**config.mk**
```make
export PLATFORM = ihp-sg13g2
export DESIGN_NAME = io_sequencer_flat
export DESIGN_NICKNAME = d
export VERILOG_FILES = /design/src/rtl/io_sequencer_if.sv /design/src/rtl/io_sequencer.sv /design/src/flat_wrapper.sv
export SDC_FILE = /design/constraint.sdc
export NUM_CORES = 1
export LEC_CHECK = 0
export ABC_AREA = 1
export BUFFER_PORTS_ARGS = -buffer_cell sg13g2_buf_2
export CORE_UTILIZATION = 45
export CTS_CLUSTER_SIZE = 4
export DETAILED_ROUTE_END_ITERATION = 10
export PLACE_DENSITY_LB_ADDON = 0.12
export SLEW_MARGIN = 25
export SYNTH_ARGS = -nofsm -noshare
export SYNTH_HDL_FRONTEND = slang
export SYNTH_SLANG_ARGS = --single-unit
```
**constraint.sdc**
```tcl
create_clock -name clk -period 1.2 [get_ports clk]
set_input_delay 0.24 -clock clk [delete_from_list [all_inputs] [get_ports clk]]
set_output_delay 0.24 -clock clk [all_outputs]
set_load 0.03 [all_outputs]
```
**src/rtl/io_sequencer_if.sv**
```systemverilog
// Bundle of CPU-side request signals and external port handshakes for io_sequencer.
// The sequencer connects through the master modport. The CPU and the port models connect through the slave modport.
interface io_sequencer_if;
  logic        in_req;
  logic        out_req;
  logic [15:0] out_wdata;
  logic        stall;
  logic        done;
  logic [15:0] in_rdata;
  logic [15:0] ext_in_data;
  logic        ext_in_valid;
  logic        ext_in_ready;
  logic [15:0] ext_out_data;
  logic        ext_out_valid;
  logic        ext_out_ready;
  logic        io_err;

  modport master (
    input  in_req, out_req, out_wdata, ext_in_data, ext_in_valid, ext_out_ready,
    output stall, done, in_rdata, ext_in_ready, ext_out_data, ext_out_valid, io_err
  );

  modport slave (
    output in_req, out_req, out_wdata, ext_in_data, ext_in_valid, ext_out_ready,
    input  stall, done, in_rdata, ext_in_ready, ext_out_data, ext_out_valid, io_err
  );
endinterface

```
**src/rtl/io_sequencer.sv**
```systemverilog
// Multi-cycle IN/OUT sequencer. It stalls the pipeline while it handshakes with the switch and display ports.
// Optional wait timeout: define IO_SEQUENCER_TIMEOUT_EN.
module io_sequencer #(
  parameter int unsigned TIMEOUT = 1023
) (
  input  logic          clk,
  input  logic          reset,
  io_sequencer_if.master bus
);

  if (TIMEOUT < 1 || TIMEOUT > 65535) begin : g_bad_timeout
    $error("io_sequencer: TIMEOUT must be in 1..65535");
  end

  typedef enum logic [1:0] {
    IDLE     = 2'd0,
    IN_WAIT  = 2'd1,
    OUT_WAIT = 2'd2,
    DONE     = 2'd3
  } state_e;

  state_e      state_q, state_d;
  logic [15:0] in_rdata_q, in_rdata_d;
  logic [15:0] out_data_q, out_data_d;
  logic        io_err_q, io_err_d;
  logic        timeout_hit;

`ifdef IO_SEQUENCER_TIMEOUT_EN
  localparam logic [15:0] TIMEOUT_W = 16'(TIMEOUT);
  logic [15:0] wait_cnt_q, wait_cnt_d;
  assign timeout_hit = (wait_cnt_q == TIMEOUT_W);
`else
  assign timeout_hit = 1'b0;
`endif

  always_comb begin
    // NOTE: every _d signal starts from its held value so that no path leaves it unassigned, which would infer a latch.
    state_d    = state_q;
    in_rdata_d = in_rdata_q;
    out_data_d = out_data_q;
    io_err_d   = io_err_q;
`ifdef IO_SEQUENCER_TIMEOUT_EN
    wait_cnt_d = wait_cnt_q;
`endif
    unique case (state_q)
      IDLE: begin
`ifdef IO_SEQUENCER_TIMEOUT_EN
        wait_cnt_d = '0;
`endif
        // OUT wins a simultaneous request. The IN request is dropped, not queued.
        if (bus.out_req) begin
          out_data_d = bus.out_wdata;
          state_d    = OUT_WAIT;
        end else if (bus.in_req) begin
          state_d = IN_WAIT;
        end
      end
      IN_WAIT: begin
`ifdef IO_SEQUENCER_TIMEOUT_EN
        wait_cnt_d = wait_cnt_q + 16'd1;
`endif
        if (bus.ext_in_valid) begin
          in_rdata_d = bus.ext_in_data;
          state_d    = DONE;
        end else if (timeout_hit) begin
          in_rdata_d = 16'h0000;
          io_err_d   = 1'b1;
          state_d    = DONE;
        end
      end
      OUT_WAIT: begin
`ifdef IO_SEQUENCER_TIMEOUT_EN
        wait_cnt_d = wait_cnt_q + 16'd1;
`endif
        if (bus.ext_out_ready) begin
          state_d = DONE;
        end else if (timeout_hit) begin
          io_err_d = 1'b1;
          state_d  = DONE;
        end
      end
      DONE: state_d = IDLE;
      default: state_d = IDLE;
    endcase
  end

  always_ff @(posedge clk) begin
    // NOTE: state flops use non-blocking assignments so that every flop samples values from before the edge.
    if (reset) begin
      state_q    <= IDLE;
      in_rdata_q <= '0;
      out_data_q <= '0;
      io_err_q   <= 1'b0;
`ifdef IO_SEQUENCER_TIMEOUT_EN
      wait_cnt_q <= '0;
`endif
    end else begin
      state_q    <= state_d;
      in_rdata_q <= in_rdata_d;
      out_data_q <= out_data_d;
      io_err_q   <= io_err_d;
`ifdef IO_SEQUENCER_TIMEOUT_EN
      wait_cnt_q <= wait_cnt_d;
`endif
    end
  end

  // The port handshake outputs come only from state, so there is no combinational loop through the ext_* inputs.
  assign bus.ext_in_ready  = (state_q == IN_WAIT);
  assign bus.ext_out_valid = (state_q == OUT_WAIT);
  assign bus.done          = (state_q == DONE);
  assign bus.stall         = ((state_q == IDLE) && (bus.in_req || bus.out_req))
                           || (state_q == IN_WAIT) || (state_q == OUT_WAIT);
  assign bus.in_rdata      = in_rdata_q;
  assign bus.ext_out_data  = out_data_q;
  assign bus.io_err        = io_err_q;

endmodule

```
**src/flat_wrapper.sv**
```systemverilog
// flat-port wrapper written by rule: the top's interface ports become plain ports
module io_sequencer_flat 
#(
  parameter int unsigned TIMEOUT = 1023
)
  (clk, reset, bus_in_req, bus_out_req, bus_out_wdata, bus_ext_in_data, bus_ext_in_valid, bus_ext_out_ready, bus_stall, bus_done, bus_in_rdata, bus_ext_in_ready, bus_ext_out_data, bus_ext_out_valid, bus_io_err);
  io_sequencer_if bus_i ();
  input  logic clk;
  input  logic reset;
  input wire logic [$bits(bus_i.in_req)-1:0] bus_in_req;
  input wire logic [$bits(bus_i.out_req)-1:0] bus_out_req;
  input wire logic [$bits(bus_i.out_wdata)-1:0] bus_out_wdata;
  input wire logic [$bits(bus_i.ext_in_data)-1:0] bus_ext_in_data;
  input wire logic [$bits(bus_i.ext_in_valid)-1:0] bus_ext_in_valid;
  input wire logic [$bits(bus_i.ext_out_ready)-1:0] bus_ext_out_ready;
  output wire logic [$bits(bus_i.stall)-1:0] bus_stall;
  output wire logic [$bits(bus_i.done)-1:0] bus_done;
  output wire logic [$bits(bus_i.in_rdata)-1:0] bus_in_rdata;
  output wire logic [$bits(bus_i.ext_in_ready)-1:0] bus_ext_in_ready;
  output wire logic [$bits(bus_i.ext_out_data)-1:0] bus_ext_out_data;
  output wire logic [$bits(bus_i.ext_out_valid)-1:0] bus_ext_out_valid;
  output wire logic [$bits(bus_i.io_err)-1:0] bus_io_err;
  assign bus_i.in_req = bus_in_req;
  assign bus_i.out_req = bus_out_req;
  assign bus_i.out_wdata = bus_out_wdata;
  assign bus_i.ext_in_data = bus_ext_in_data;
  assign bus_i.ext_in_valid = bus_ext_in_valid;
  assign bus_i.ext_out_ready = bus_ext_out_ready;
  assign bus_stall = bus_i.stall;
  assign bus_done = bus_i.done;
  assign bus_in_rdata = bus_i.in_rdata;
  assign bus_ext_in_ready = bus_i.ext_in_ready;
  assign bus_ext_out_data = bus_i.ext_out_data;
  assign bus_ext_out_valid = bus_i.ext_out_valid;
  assign bus_io_err = bus_i.io_err;
  io_sequencer #(.TIMEOUT(TIMEOUT)) u_core (.clk(clk), .reset(reset), .bus(bus_i));
endmodule
```
==> key figures, run 1 <==
STA
  – Final min period: 1073 ps
  – Slew margin rel.: 90.98%
  – RSZ-0062 raised after global routing: false
  – Final WS setup: 126.5 ps
  – Pins Over Slew Limit: 0
  – Worst-margin pin slew: 226.3 ps
  – Clock Skew: roughly 4.7 ps
  – Final setup viols: 0
  – Period utilization: around nine tenths
  – Hold Fails Final Rpt: 0
  – Max-fanout violation count: 0
  – Setup TNS: 0 ps
  – FMAX: approximately 0.93 GHz

Yosys
  – Sequential fraction of the synthesis area: about three fifths
  – Mapped cell area: 2752 µm²
  – Post-synth cell types: 17
  – Yosys warnings: 1
  – Synth area leaders: dfrbpq_1, a21oi_1, o21ai_1
  – Synth Instances: 167
  – Synthesis-stage register bit count: 34
  – Area leader, netlist: dfrbpq_1
  – Syn avg cell area: 16.48 µm²
  – Top cell type's share of synthesized area: 60.51%

Route
  – 1st-iter DRT viols: 39
  – Final ANT Viol Nets: 0
  – 1st-pass router iterations: 4
  – Residual DRC: 0
  – Wire length per cell: 18.75 µm
  – Vias post-DR: 1321
  – Wire length after detailed routing: 5549 µm
  – Vias per std cell: 4.463

Clock network
  – Hold Buf Count CTS: 0
  – Num Clock Sinks: 34
  – Post-CTS setup buffer count: 0
  – CTS Buffer Depth: 2
  – CTS tree: done
  – CTS H-tree lvls: 3
  – Root Driver: buf_4
  – Clock slew at reported path FFs: 40 ps
  – Worst skew pair latency: 220 ps
  – CTS buffer count: 9
  – Number of gates resized after cts: 0

Global route
  – Via count of the first global-routing pass: 1380
  – Remaining global-route overflow: 0
  – Total GRT Usage: 6.136%
  – First-pass GRT wire length: 8280 µm
  – Initial antenna violation count: 0
  – Largest net degree at the start of global routing: 9

Setup path
  – Crit path cell chain: inv_1 -> nor3_2 -> buf_8 -> buf_1 -> o21ai_1 -> a21oi_1
  – CP bufs+invs: 3
  – Worst EP required: between 1000 and 1500 ps
  – Crit start category: flop
  – Slowest CP cell: dfrbpq_1
  – CP Capture Type: flop
  – CP peak stage delay: 250 ps
  – Worst-path fanout max: 8
  – Top cell family by delay on the critical path: buffers and inverters
  – WP data arrival: 1160 ps
  – Critical path type: reg2reg

Die
  – Initial Util: 46.82%
  – Die Wd: ~110 µm
  – Die Ht: 113.2 µm
  – Site Rows: 20
  – I/O pin count: 75
  – Die area: 12820 µm²
  – Core Box Area: 5879 µm²
  – Tap cell count: 0

Finish
  – Layout Utilization: 65.74%
  – Final #Nets: 330
  – Area Overhead vs Synth: 40.41%
  – Inserted Diodes: 0
  – Filler instances: 327
  – Post-route insts no fill: 296
  – Fraction of layout cells with a size suffix above 1: 29.39%

Pwr
  – Worst VDD drop: 11.72 mV
  – Power per cell area: about 910 nW/µm²
  – Leakage: between 100 and 150 nW

Placed design
  – Placed cells: 281
  – Worst slack, placed: 160.7 ps
  – IO Port Bufs: 73
  – Detail Placement HPWL: 4484 µm
  – GP Congestion: between 0.5 and 0.6

Run
  – Max-Cap Viols: 0

Hold path
  – HP Class: in2reg

Outcome
  – Status: complete, no violations
## cell usage in the layout, fill, tap and decap left out, types with 3 or more instances in the layout
master	instances
o21ai_1	33
a21oi_1	34
inv_1	44
buf_2	74
nor2_1	3
dfrbpq_1	34
nand2_1	7
buf_4	9
buf_1	16
tiehi	34
## cell type report
class | instances | area [µm²] | share of cell area [%]
Timing Repair Buffer | 92 | 834.6 | 21.60
Tie cell | 35 | 254.0 | 6.573
Multi-Input combinational cell | 82 | 740.3 | 19.15
Sequential cell | 34 | 1666 | 43.10
Inverter | 38 | 206.8 | 5.352
Clock inverter | 6 | 32.66 | 0.8451
Clock buffer | 9 | 130.6 | 3.380
## flip-flops by register name (all words and copies together) (netlist names)
name                     flops
u_core.bus.ext_out_data     16
u_core.bus.in_rdata         16
u_core.state_q               2
## path summary, 6_finish.rpt
kind	to	depth (start not counted)	startpoint	slack, ps
setup / recovery	u_core.bus.in_rdata[11]$_SDFFE_PP0P_	6	u_core.state_q[0]$_SDFFE_PP0P_	130
hold / removal	u_core.state_q[1]$_SDFFE_PP0P_	2	reset	150
setup reg to reg	u_core.bus.in_rdata[11]$_SDFFE_PP0P_	6	u_core.state_q[0]$_SDFFE_PP0P_	130
hold reg to reg	u_core.bus.ext_out_data[5]$_SDFFE_PP0P_	2	u_core.bus.ext_out_data[5]$_SDFFE_PP0P_	290
## Yosys cell counts (all sizes together)
| master | n |
|---|---|
| inv | 38 |
| dfrbpq | 34 |
| nand3 | 1 |
| a21oi | 34 |
| buf | 11 |
| tiehi | 1 |
| nand2 | 8 |
| tielo | 1 |
| nor2 | 3 |
| xnor2 | 1 |
| nor3 | 2 |
| o21ai | 33 |
## worst register-to-register path, delay by kind of cell (launching register included)
family | cells | stage delay (ps)
buffers and inverters | 3 | 320
and+or+nand+nor | 1 | 210
DFF | 1 | 250
AOI/OAI and AO/OA | 2 | 170
## per-stage QoR
| step | cell area, µm² | hold WS [ps] | total power, W |
|---|---|---|---|
| 6_report | 3865 | 148.5 | 0.003507 |
| 3_5_place_dp | 3701 | 278.0 | 0.002983 |
| 2_1_floorplan | 2992 | 292.7 | 0.002624 |
| 5_1_grt | 3865 | 133.6 | 0.003681 |
| 4_1_cts | 3865 | 140.5 | 0.003539 |
| 3_3_place_gp | 3701 | 275.1 | 0.002964 |
## kinds of logic after synthesis
group | synth area share, %
DFF | 60.51
xor gates and xnor gates | 0.5274
buffers and inverters | 12.06
AOI/OAI and AO/OA | 22.08
and+or+nand+nor | 4.285
other | 0.5274
## routing by layer
layer / share of wire, % / wire [µm] / global-route usage, % / vias to the layer above
Metal1: - / - / - / 783
Metal2: 57 / 3145 / 15.90 / 532
Metal3: 43 / 2387 / 9.430 / 6
Metal4: 0.29 / 16 / 0 / 0
Metal5: 0 / 0 / 0 / -
## report_power, final
group	internal [W]	switching, W
Combinational	0.000354	0.000618
Sequential	0.00188	0.000102
Clock	0.000289	0.000263
Power figures use the tool's default switching activity.
==> run 2: changes to the inputs <==
--- a/config.mk
+++ b/config.mk
@@ -7,6 +7,7 @@
 export LEC_CHECK = 0
 export ABC_AREA = 1
 export BUFFER_PORTS_ARGS = -buffer_cell sg13g2_buf_2
+export CORE_ASPECT_RATIO = 1.2
 export CORE_UTILIZATION = 45
 export CTS_CLUSTER_SIZE = 4
 export DETAILED_ROUTE_END_ITERATION = 10
==> run 2 against run 1 <==
Worst hold slack got worse by 6.7 ps. Highest routed layer unchanged. Cell count decreased by 1.0%. Clock skew decreased by 3.4 ps. Register-to-register slack improved by 80 ps. Largest power group unchanged. Largest cell class unchanged. Critical path depth decreased by 3. Global-route usage about the same. Design area decreased by 1.4%.
==> key figures, run 2 (synthesized netlist as in run 1, its figures left out) <==
Global route
  – Initial antenna violation count: 0
  – Largest net degree at the start of global routing: 9
  – Total GRT Usage: 6.140%
  – Via count of the first global-routing pass: 1344
  – First-pass GRT wire length: 8150 µm
  – Remaining global-route overflow: 0

Clock network
  – Root Driver: buf_4
  – Num Clock Sinks: 34
  – CTS H-tree lvls: 3
  – Hold Buf Count CTS: 0
  – CTS Buffer Depth: 2
  – Worst skew pair latency: 220 ps
  – Number of gates resized after cts: 0
  – CTS tree: done
  – Post-CTS setup buffer count: 0
  – Clock slew at reported path FFs: approximately 40 ps
  – CTS buffer count: 9

Outcome
  – Status: complete, no violations

Finish
  – Post-route insts no fill: 293
  – Final #Nets: 327
  – Inserted Diodes: 0
  – Most common cell after layout, fill and taps aside: buf_2
  – Area Overhead vs Synth: 38.43%
  – Layout Utilization: 64.50%
  – Commonest cells after routing, fill and taps aside: buf_2, inv_1, a21oi_1, dfrbpq_1, tiehi
  – Fraction of layout cells with a size suffix above 1: 29.01%

Pwr
  – Power per cell area: 909.5 nW/µm²
  – Worst VDD drop: about 4.8 mV
  – Leakage: 144.3 nW
  – Internal power: 0.002497 W
  – P_sw: between 0.0009 and 0.001 W
  – Logic pwr share: 26.9%
  – Clock share of power: 15.9%
  – Sw Ratio: 27.94%
  – Sequential power share: between 50% and 60%

Setup path
  – Slowest CP cell: dfrbpq_1
  – WP data arrival: 820 ps
  – Crit start category: flop
  – Worst-path fanout max: 8
  – Critical path type: reg2out
  – Crit path cell chain: xnor2_1 -> nand2_1 -> buf_2
  – Worst EP required: 960 ps
  – CP Capture Type: primary output
  – CP peak stage delay: approximately 270 ps

Placed design
  – Detail Placement HPWL: 4518 µm
  – GP Congestion: 0.5289
  – IO Port Bufs: between 70 and 80
  – Placed cells: 278

STA
  – Slew margin rel.: 90.82%
  – Hold Fails Final Rpt: 0
  – Pins Over Slew Limit: 0
  – Period utilization: 88.30%
  – Clock Skew: 1.329 ps
  – Max-fanout violation count: 0
  – FMAX: ~0.94 GHz
  – Worst-margin pin slew: 230.2 ps
  – Setup TNS: 0 ps
  – Final min period: 1060 ps
  – RSZ-0062 raised after global routing: false
  – Final setup viols: 0

Die
  – Site Rows: 22
  – Die Wd: 106.4 µm
  – Die area: about 13000 µm²
  – I/O pin count: 75
  – Tap cell count: 0
  – Die Ht: between 100 and 150 µm
  – Initial Util: 46.59%
  – Core Box Area: between 5000 and 6000 µm²

Route
  – Wire length per cell: 18.53 µm
  – Vias post-DR: 1313
  – 1st-iter DRT viols: 49
  – Residual DRC: 0
  – Final ANT Viol Nets: 0
  – 1st-pass router iterations: 4
  – Vias per std cell: 4.481
  – Wire length after detailed routing: ~5400 µm

Hold path
  – HP Class: in2reg

Run
  – Max-Cap Viols: 0
[run 2: critical path, delay by kind of cell (launching register included)]
family                 cells  cell delay [ps]
XOR/XNOR                   1              140
buffers and inverters      1              120
flip-flops                 1              270
AND/OR/NAND/NOR            1               70
[run 2: layout make-up]
type | instances | area (µm²)
Clock buffer | 9 | 130.6
Timing Repair Buffer | 89 | 780.2
Inverter | 38 | 206.8
Sequential cell | 34 | 1666
Tie cell | 35 | 254.0
Fill cell | 340 | 2097
Multi-Input combinational cell | 82 | 740.3
Clock inverter | 6 | 32.66
[run 2: power by group through the flow]
stage | Combinational [W] | Sequential [W] | Clock (W)
2_1_floorplan | 0.000449 | 0.00218 | 0
3_3_place_gp | 0.000936 | 0.00200 | 0
3_5_place_dp | 0.000944 | 0.00200 | 0
4_1_cts | 0.000946 | 0.00198 | 0.000568
5_1_grt | 0.00103 | 0.00200 | 0.000622
6_report | 0.000933 | 0.00198 | 0.000550
[run 2: worst paths after layout]
path / from / to / slack [ps] / depth (start not counted)
setup / recovery: u_core.state_q[1]$_SDFFE_PP0P_ / bus_stall / 140 / 3
hold / removal: reset / u_core.state_q[1]$_SDFFE_PP0P_ / 140 / 2
hold reg to reg: u_core.bus.ext_out_data[6]$_SDFFE_PP0P_ / u_core.bus.ext_out_data[6]$_SDFFE_PP0P_ / 280 / 2
setup reg to reg: u_core.state_q[0]$_SDFFE_PP0P_ / u_core.bus.in_rdata[1]$_SDFFE_PP0P_ / 210 / 5
[run 2: layer usage]
metal / global-route usage [%] / wire length (µm)
Metal2: 15.81 / 3118
Metal3: 9.473 / 2258
Metal4: 0 / 52
Metal5: 0 / 0
[run 2: metrics by stage]
step           hold WS, ps  worst slack, ps  area (µm²)  total power (W)
6_report             141.9            140.4        3810         0.003465
2_1_floorplan        292.7            368.2        2992         0.002624
4_1_cts              129.3            122.9        3810         0.003499
3_3_place_gp         274.4            249.5        3647         0.002933
5_1_grt              123.3            69.11        3810         0.003654
3_5_place_dp         279.0            206.4        3647         0.002945
==> run 3: changes to the inputs <==
--- a/config.mk
+++ b/config.mk
@@ -5,7 +5,6 @@
 export SDC_FILE = /design/constraint.sdc
 export NUM_CORES = 1
 export LEC_CHECK = 0
-export ABC_AREA = 1
 export BUFFER_PORTS_ARGS = -buffer_cell sg13g2_buf_2
 export CORE_ASPECT_RATIO = 1.2
 export CORE_UTILIZATION = 45
==> run 3 against run 2 <==
Clock power is 2% higher. Worst setup slack gained 43 ps. Sequential cell count unchanged. Count of clock-buffer cells in the layout unchanged. Sequential share of layout area is 2.9 points lower. Fmax is 4.2% higher. Area after synthesis rose by 9.1%. Global-route usage fell by 0.22 points. Clock skew rose by 1.2 ps. Die area increased by 6.2%.
==> key figures, run 3 <==
Setup path
  – R2R depth: 5
  – Crit path cell chain: nor2_1 -> a21oi_1 -> buf_2
  – CP peak stage delay: 220 ps
  – Critical path type: reg2out
  – Worst EP required: 960 ps
  – RR Endpoint: u_core.bus.in_rdata[1]$_SDFFE_PP0P_
  – Slowest CP cell: dfrbpq_1
  – Crit start category: flop
  – Worst R2R Setup Slack: 180 ps
  – Worst-path fanout max: 7
  – CP Capture Type: primary output
  – R2r startpoint: u_core.state_q[1]$_SDFFE_PP0P_
  – Worst Setup SP: u_core.state_q[1]$_SDFFE_PP0P_
  – Worst Setup EP: bus_stall
  – WP data arrival: 780 ps

Yosys
  – Sequential fraction of the synthesis area: 55.47%
  – Post-synth cell types: 19
  – Yosys warnings: 1
  – Synthesis-stage register bit count: 34
  – Largest family of logic cells by synthesized area: multiplexers
  – Mux cell area share after synthesis: 19.76%
  – Post-synthesis xor/xnor area fraction: 0%
  – Count leader, synth: nor2b_1
  – Synth Instances: 141
  – Synth cell count leaders: nor2b_1, dfrbpq_1, mux2_1
  – Syn avg cell area: 21.30 µm²
  – Complex-gate fraction of the synthesized area: 1.390%
  – Mapped cell area: around 3000 µm²
  – Area leader, netlist: dfrbpq_1
  – Top cell type's share of synthesized area: a little under three fifths
  – Simple-gate area share of the yosys netlist: about 17%
  – Synth area leaders: dfrbpq_1, mux2_1, nor2b_1
  – Primary FF master, synth: dfrbpq_1

STA
  – Setup TNS: 0 ps
  – Slew margin rel.: about 93%
  – Max-fanout violation count: 0
  – FMAX: 0.9836 GHz
  – Hold Fails Final Rpt: 0
  – Worst-margin pin slew: 169.0 ps
  – Pins Over Slew Limit: 0
  – Final WS setup: 183.3 ps
  – RSZ-0062 raised after global routing: false
  – Period utilization: 84.72%
  – Final setup viols: 0
  – Clock Skew: 2.482 ps
  – Final min period: 1017 ps

Route
  – Residual DRC: 0
  – 1st-iter DRT viols: 51
  – Vias post-DR: 1229
  – Wire length after detailed routing: 5613 µm
  – 1st-pass router iterations: 4
  – Final ANT Viol Nets: 0
  – Vias per std cell: 4.518
  – Wire length per cell: 20.64 µm

Finish
  – Filler instances: 345
  – Register Area: 1666 µm²
  – Commonest cells after routing, fill and taps aside: buf_2, nor2b_1, dfrbpq_1, tiehi, mux2_1
  – Area Overhead vs Synth: 35.95%
  – Final #Nets: 306
  – Most common cell after layout, fill and taps aside: buf_2
  – Fraction of layout cells with a size suffix above 1: 34.93%
  – Inserted Diodes: 0
  – Multi-input logic area: between 1000 and 1500 µm²
  – Post-route insts no fill: 272

Die
  – Tap cell count: 0
  – I/O pin count: 75
  – Core Box Area: 6427 µm²
  – Die Wd: approximately 110 µm
  – Site Rows: 23
  – Initial Util: between 40 and 50%
  – Die area: 13640 µm²
  – Die Ht: ~120 µm

Pwr
  – Worst VDD drop: 3.622 mV
  – Leakage: 168.0 nW
  – Power per cell area: 634.5 nW/µm²

Hold path
  – HP Class: in2reg

Placed design
  – Detail Placement HPWL: 4600 µm
  – Placed cells: 257
  – Worst slack, placed: 151.4 ps
  – GP Congestion: 0.5287
  – IO Port Bufs: 73

Clock network
  – Root Driver: buf_4
  – Hold Buf Count CTS: 0
  – CTS H-tree lvls: 3
  – Post-CTS setup buffer count: 0
  – CTS tree: done
  – Worst skew pair latency: 220 ps
  – Clock slew at reported path FFs: around 40 ps
  – Num Clock Sinks: 34
  – CTS Buffer Depth: 2
  – CTS buffer count: 9
  – Number of gates resized after cts: 0

Global route
  – Via count of the first global-routing pass: 1332
  – First-pass GRT wire length: 8517 µm
  – Initial antenna violation count: 0
  – Remaining global-route overflow: 0
  – Total GRT Usage: ~6%
  – Largest net degree at the start of global routing: 9

Outcome
  – Status: complete, no violations

Run
  – Max-Cap Viols: 0
==> run 3: cell types whose count changed after synthesis, sizes merged, moves of 2 or more <==
| cell | before | now |
|---|---|---|
| inv | 38 | 1 |
| mux2 | 0 | 32 |
| o21ai | 33 | 1 |
| nor3 | 2 | 0 |
| and2 | 0 | 2 |
| nor2b | 0 | 49 |
| a21oi | 34 | 2 |
| nand2 | 8 | 1 |
==> run 3: final cells by class <==
class                   instances  share of cell area (%)
repair buffers                 94                   20.71
flip-flops and latches         34                   40.80
clock inverters                 6                  0.8000
clock buffers                   9                   3.200
tie cells                      35                   6.222
multi-input cells              93                   28.13
inverters                       1                  0.1333
==> run 3: worst min path at each step <==
stage | startpoint | endpoint | slack [ps] | depth (start not counted)
3_5_place_dp | u_core.state_q[1]$_SDFFE_PP0P_ | u_core.state_q[0]$_SDFFE_PP0P_ | 350 | 1
3_3_place_gp | u_core.state_q[1]$_SDFFE_PP0P_ | u_core.state_q[0]$_SDFFE_PP0P_ | 350 | 1
4_1_cts | bus_ext_out_ready | u_core.state_q[0]$_SDFFE_PP0P_ | 190 | 3
2_1_floorplan | u_core.state_q[1]$_SDFFE_PP0P_ | u_core.state_q[0]$_SDFFE_PP0P_ | 320 | 1
6_report | bus_ext_out_ready | u_core.state_q[0]$_SDFFE_PP0P_ | 200 | 3
5_1_grt | bus_ext_out_ready | u_core.state_q[0]$_SDFFE_PP0P_ | 200 | 3
==> run 3: where the power goes <==
part           internal [W]  switching (W)  total (W)
Combinational      0.000204       0.000180   0.000384
Clock              0.000289       0.000272   0.000562
Sequential          0.00162      0.0000239    0.00164
Total               0.00211       0.000476    0.00259
==> run 3: metrics by stage <==
stage                     total power (W)  hold slack, ps  cell area, µm²  util [%]
after detailed placement         0.002047           348.3            3919     60.98
after global routing             0.002687           195.8            4082     63.52
after floorplan                  0.001935           320.0            3242         -
after CTS                        0.002613           190.7            4082     63.52
after global placement           0.002043           350.7            3912     60.87
final                            0.002590           199.9            4082     63.52
==> run 3: layer usage <==
layer,track usage [%],vias to the layer above,routed length [µm]
Metal1,-,706,-
Metal2,16.06,518,3205
Metal3,8.638,5,2388
Metal4,0,0,19
Metal5,0,-,0
==> run 3: critical path, delay by kind of cell, from the launching register on <==
kind,cells,cell delay (ps)
compound gates,1,80
simple gates,1,130
buf+inv,1,120
flops,1,220
==> run 3: kinds of logic (layout without fill, tap and decap cells) <==
group,Yosys count,after routing
flops,34,34
simple gates,57,57
buf+inv,12,110
mux,32,32
compound gates,4,4
other cells,2,35
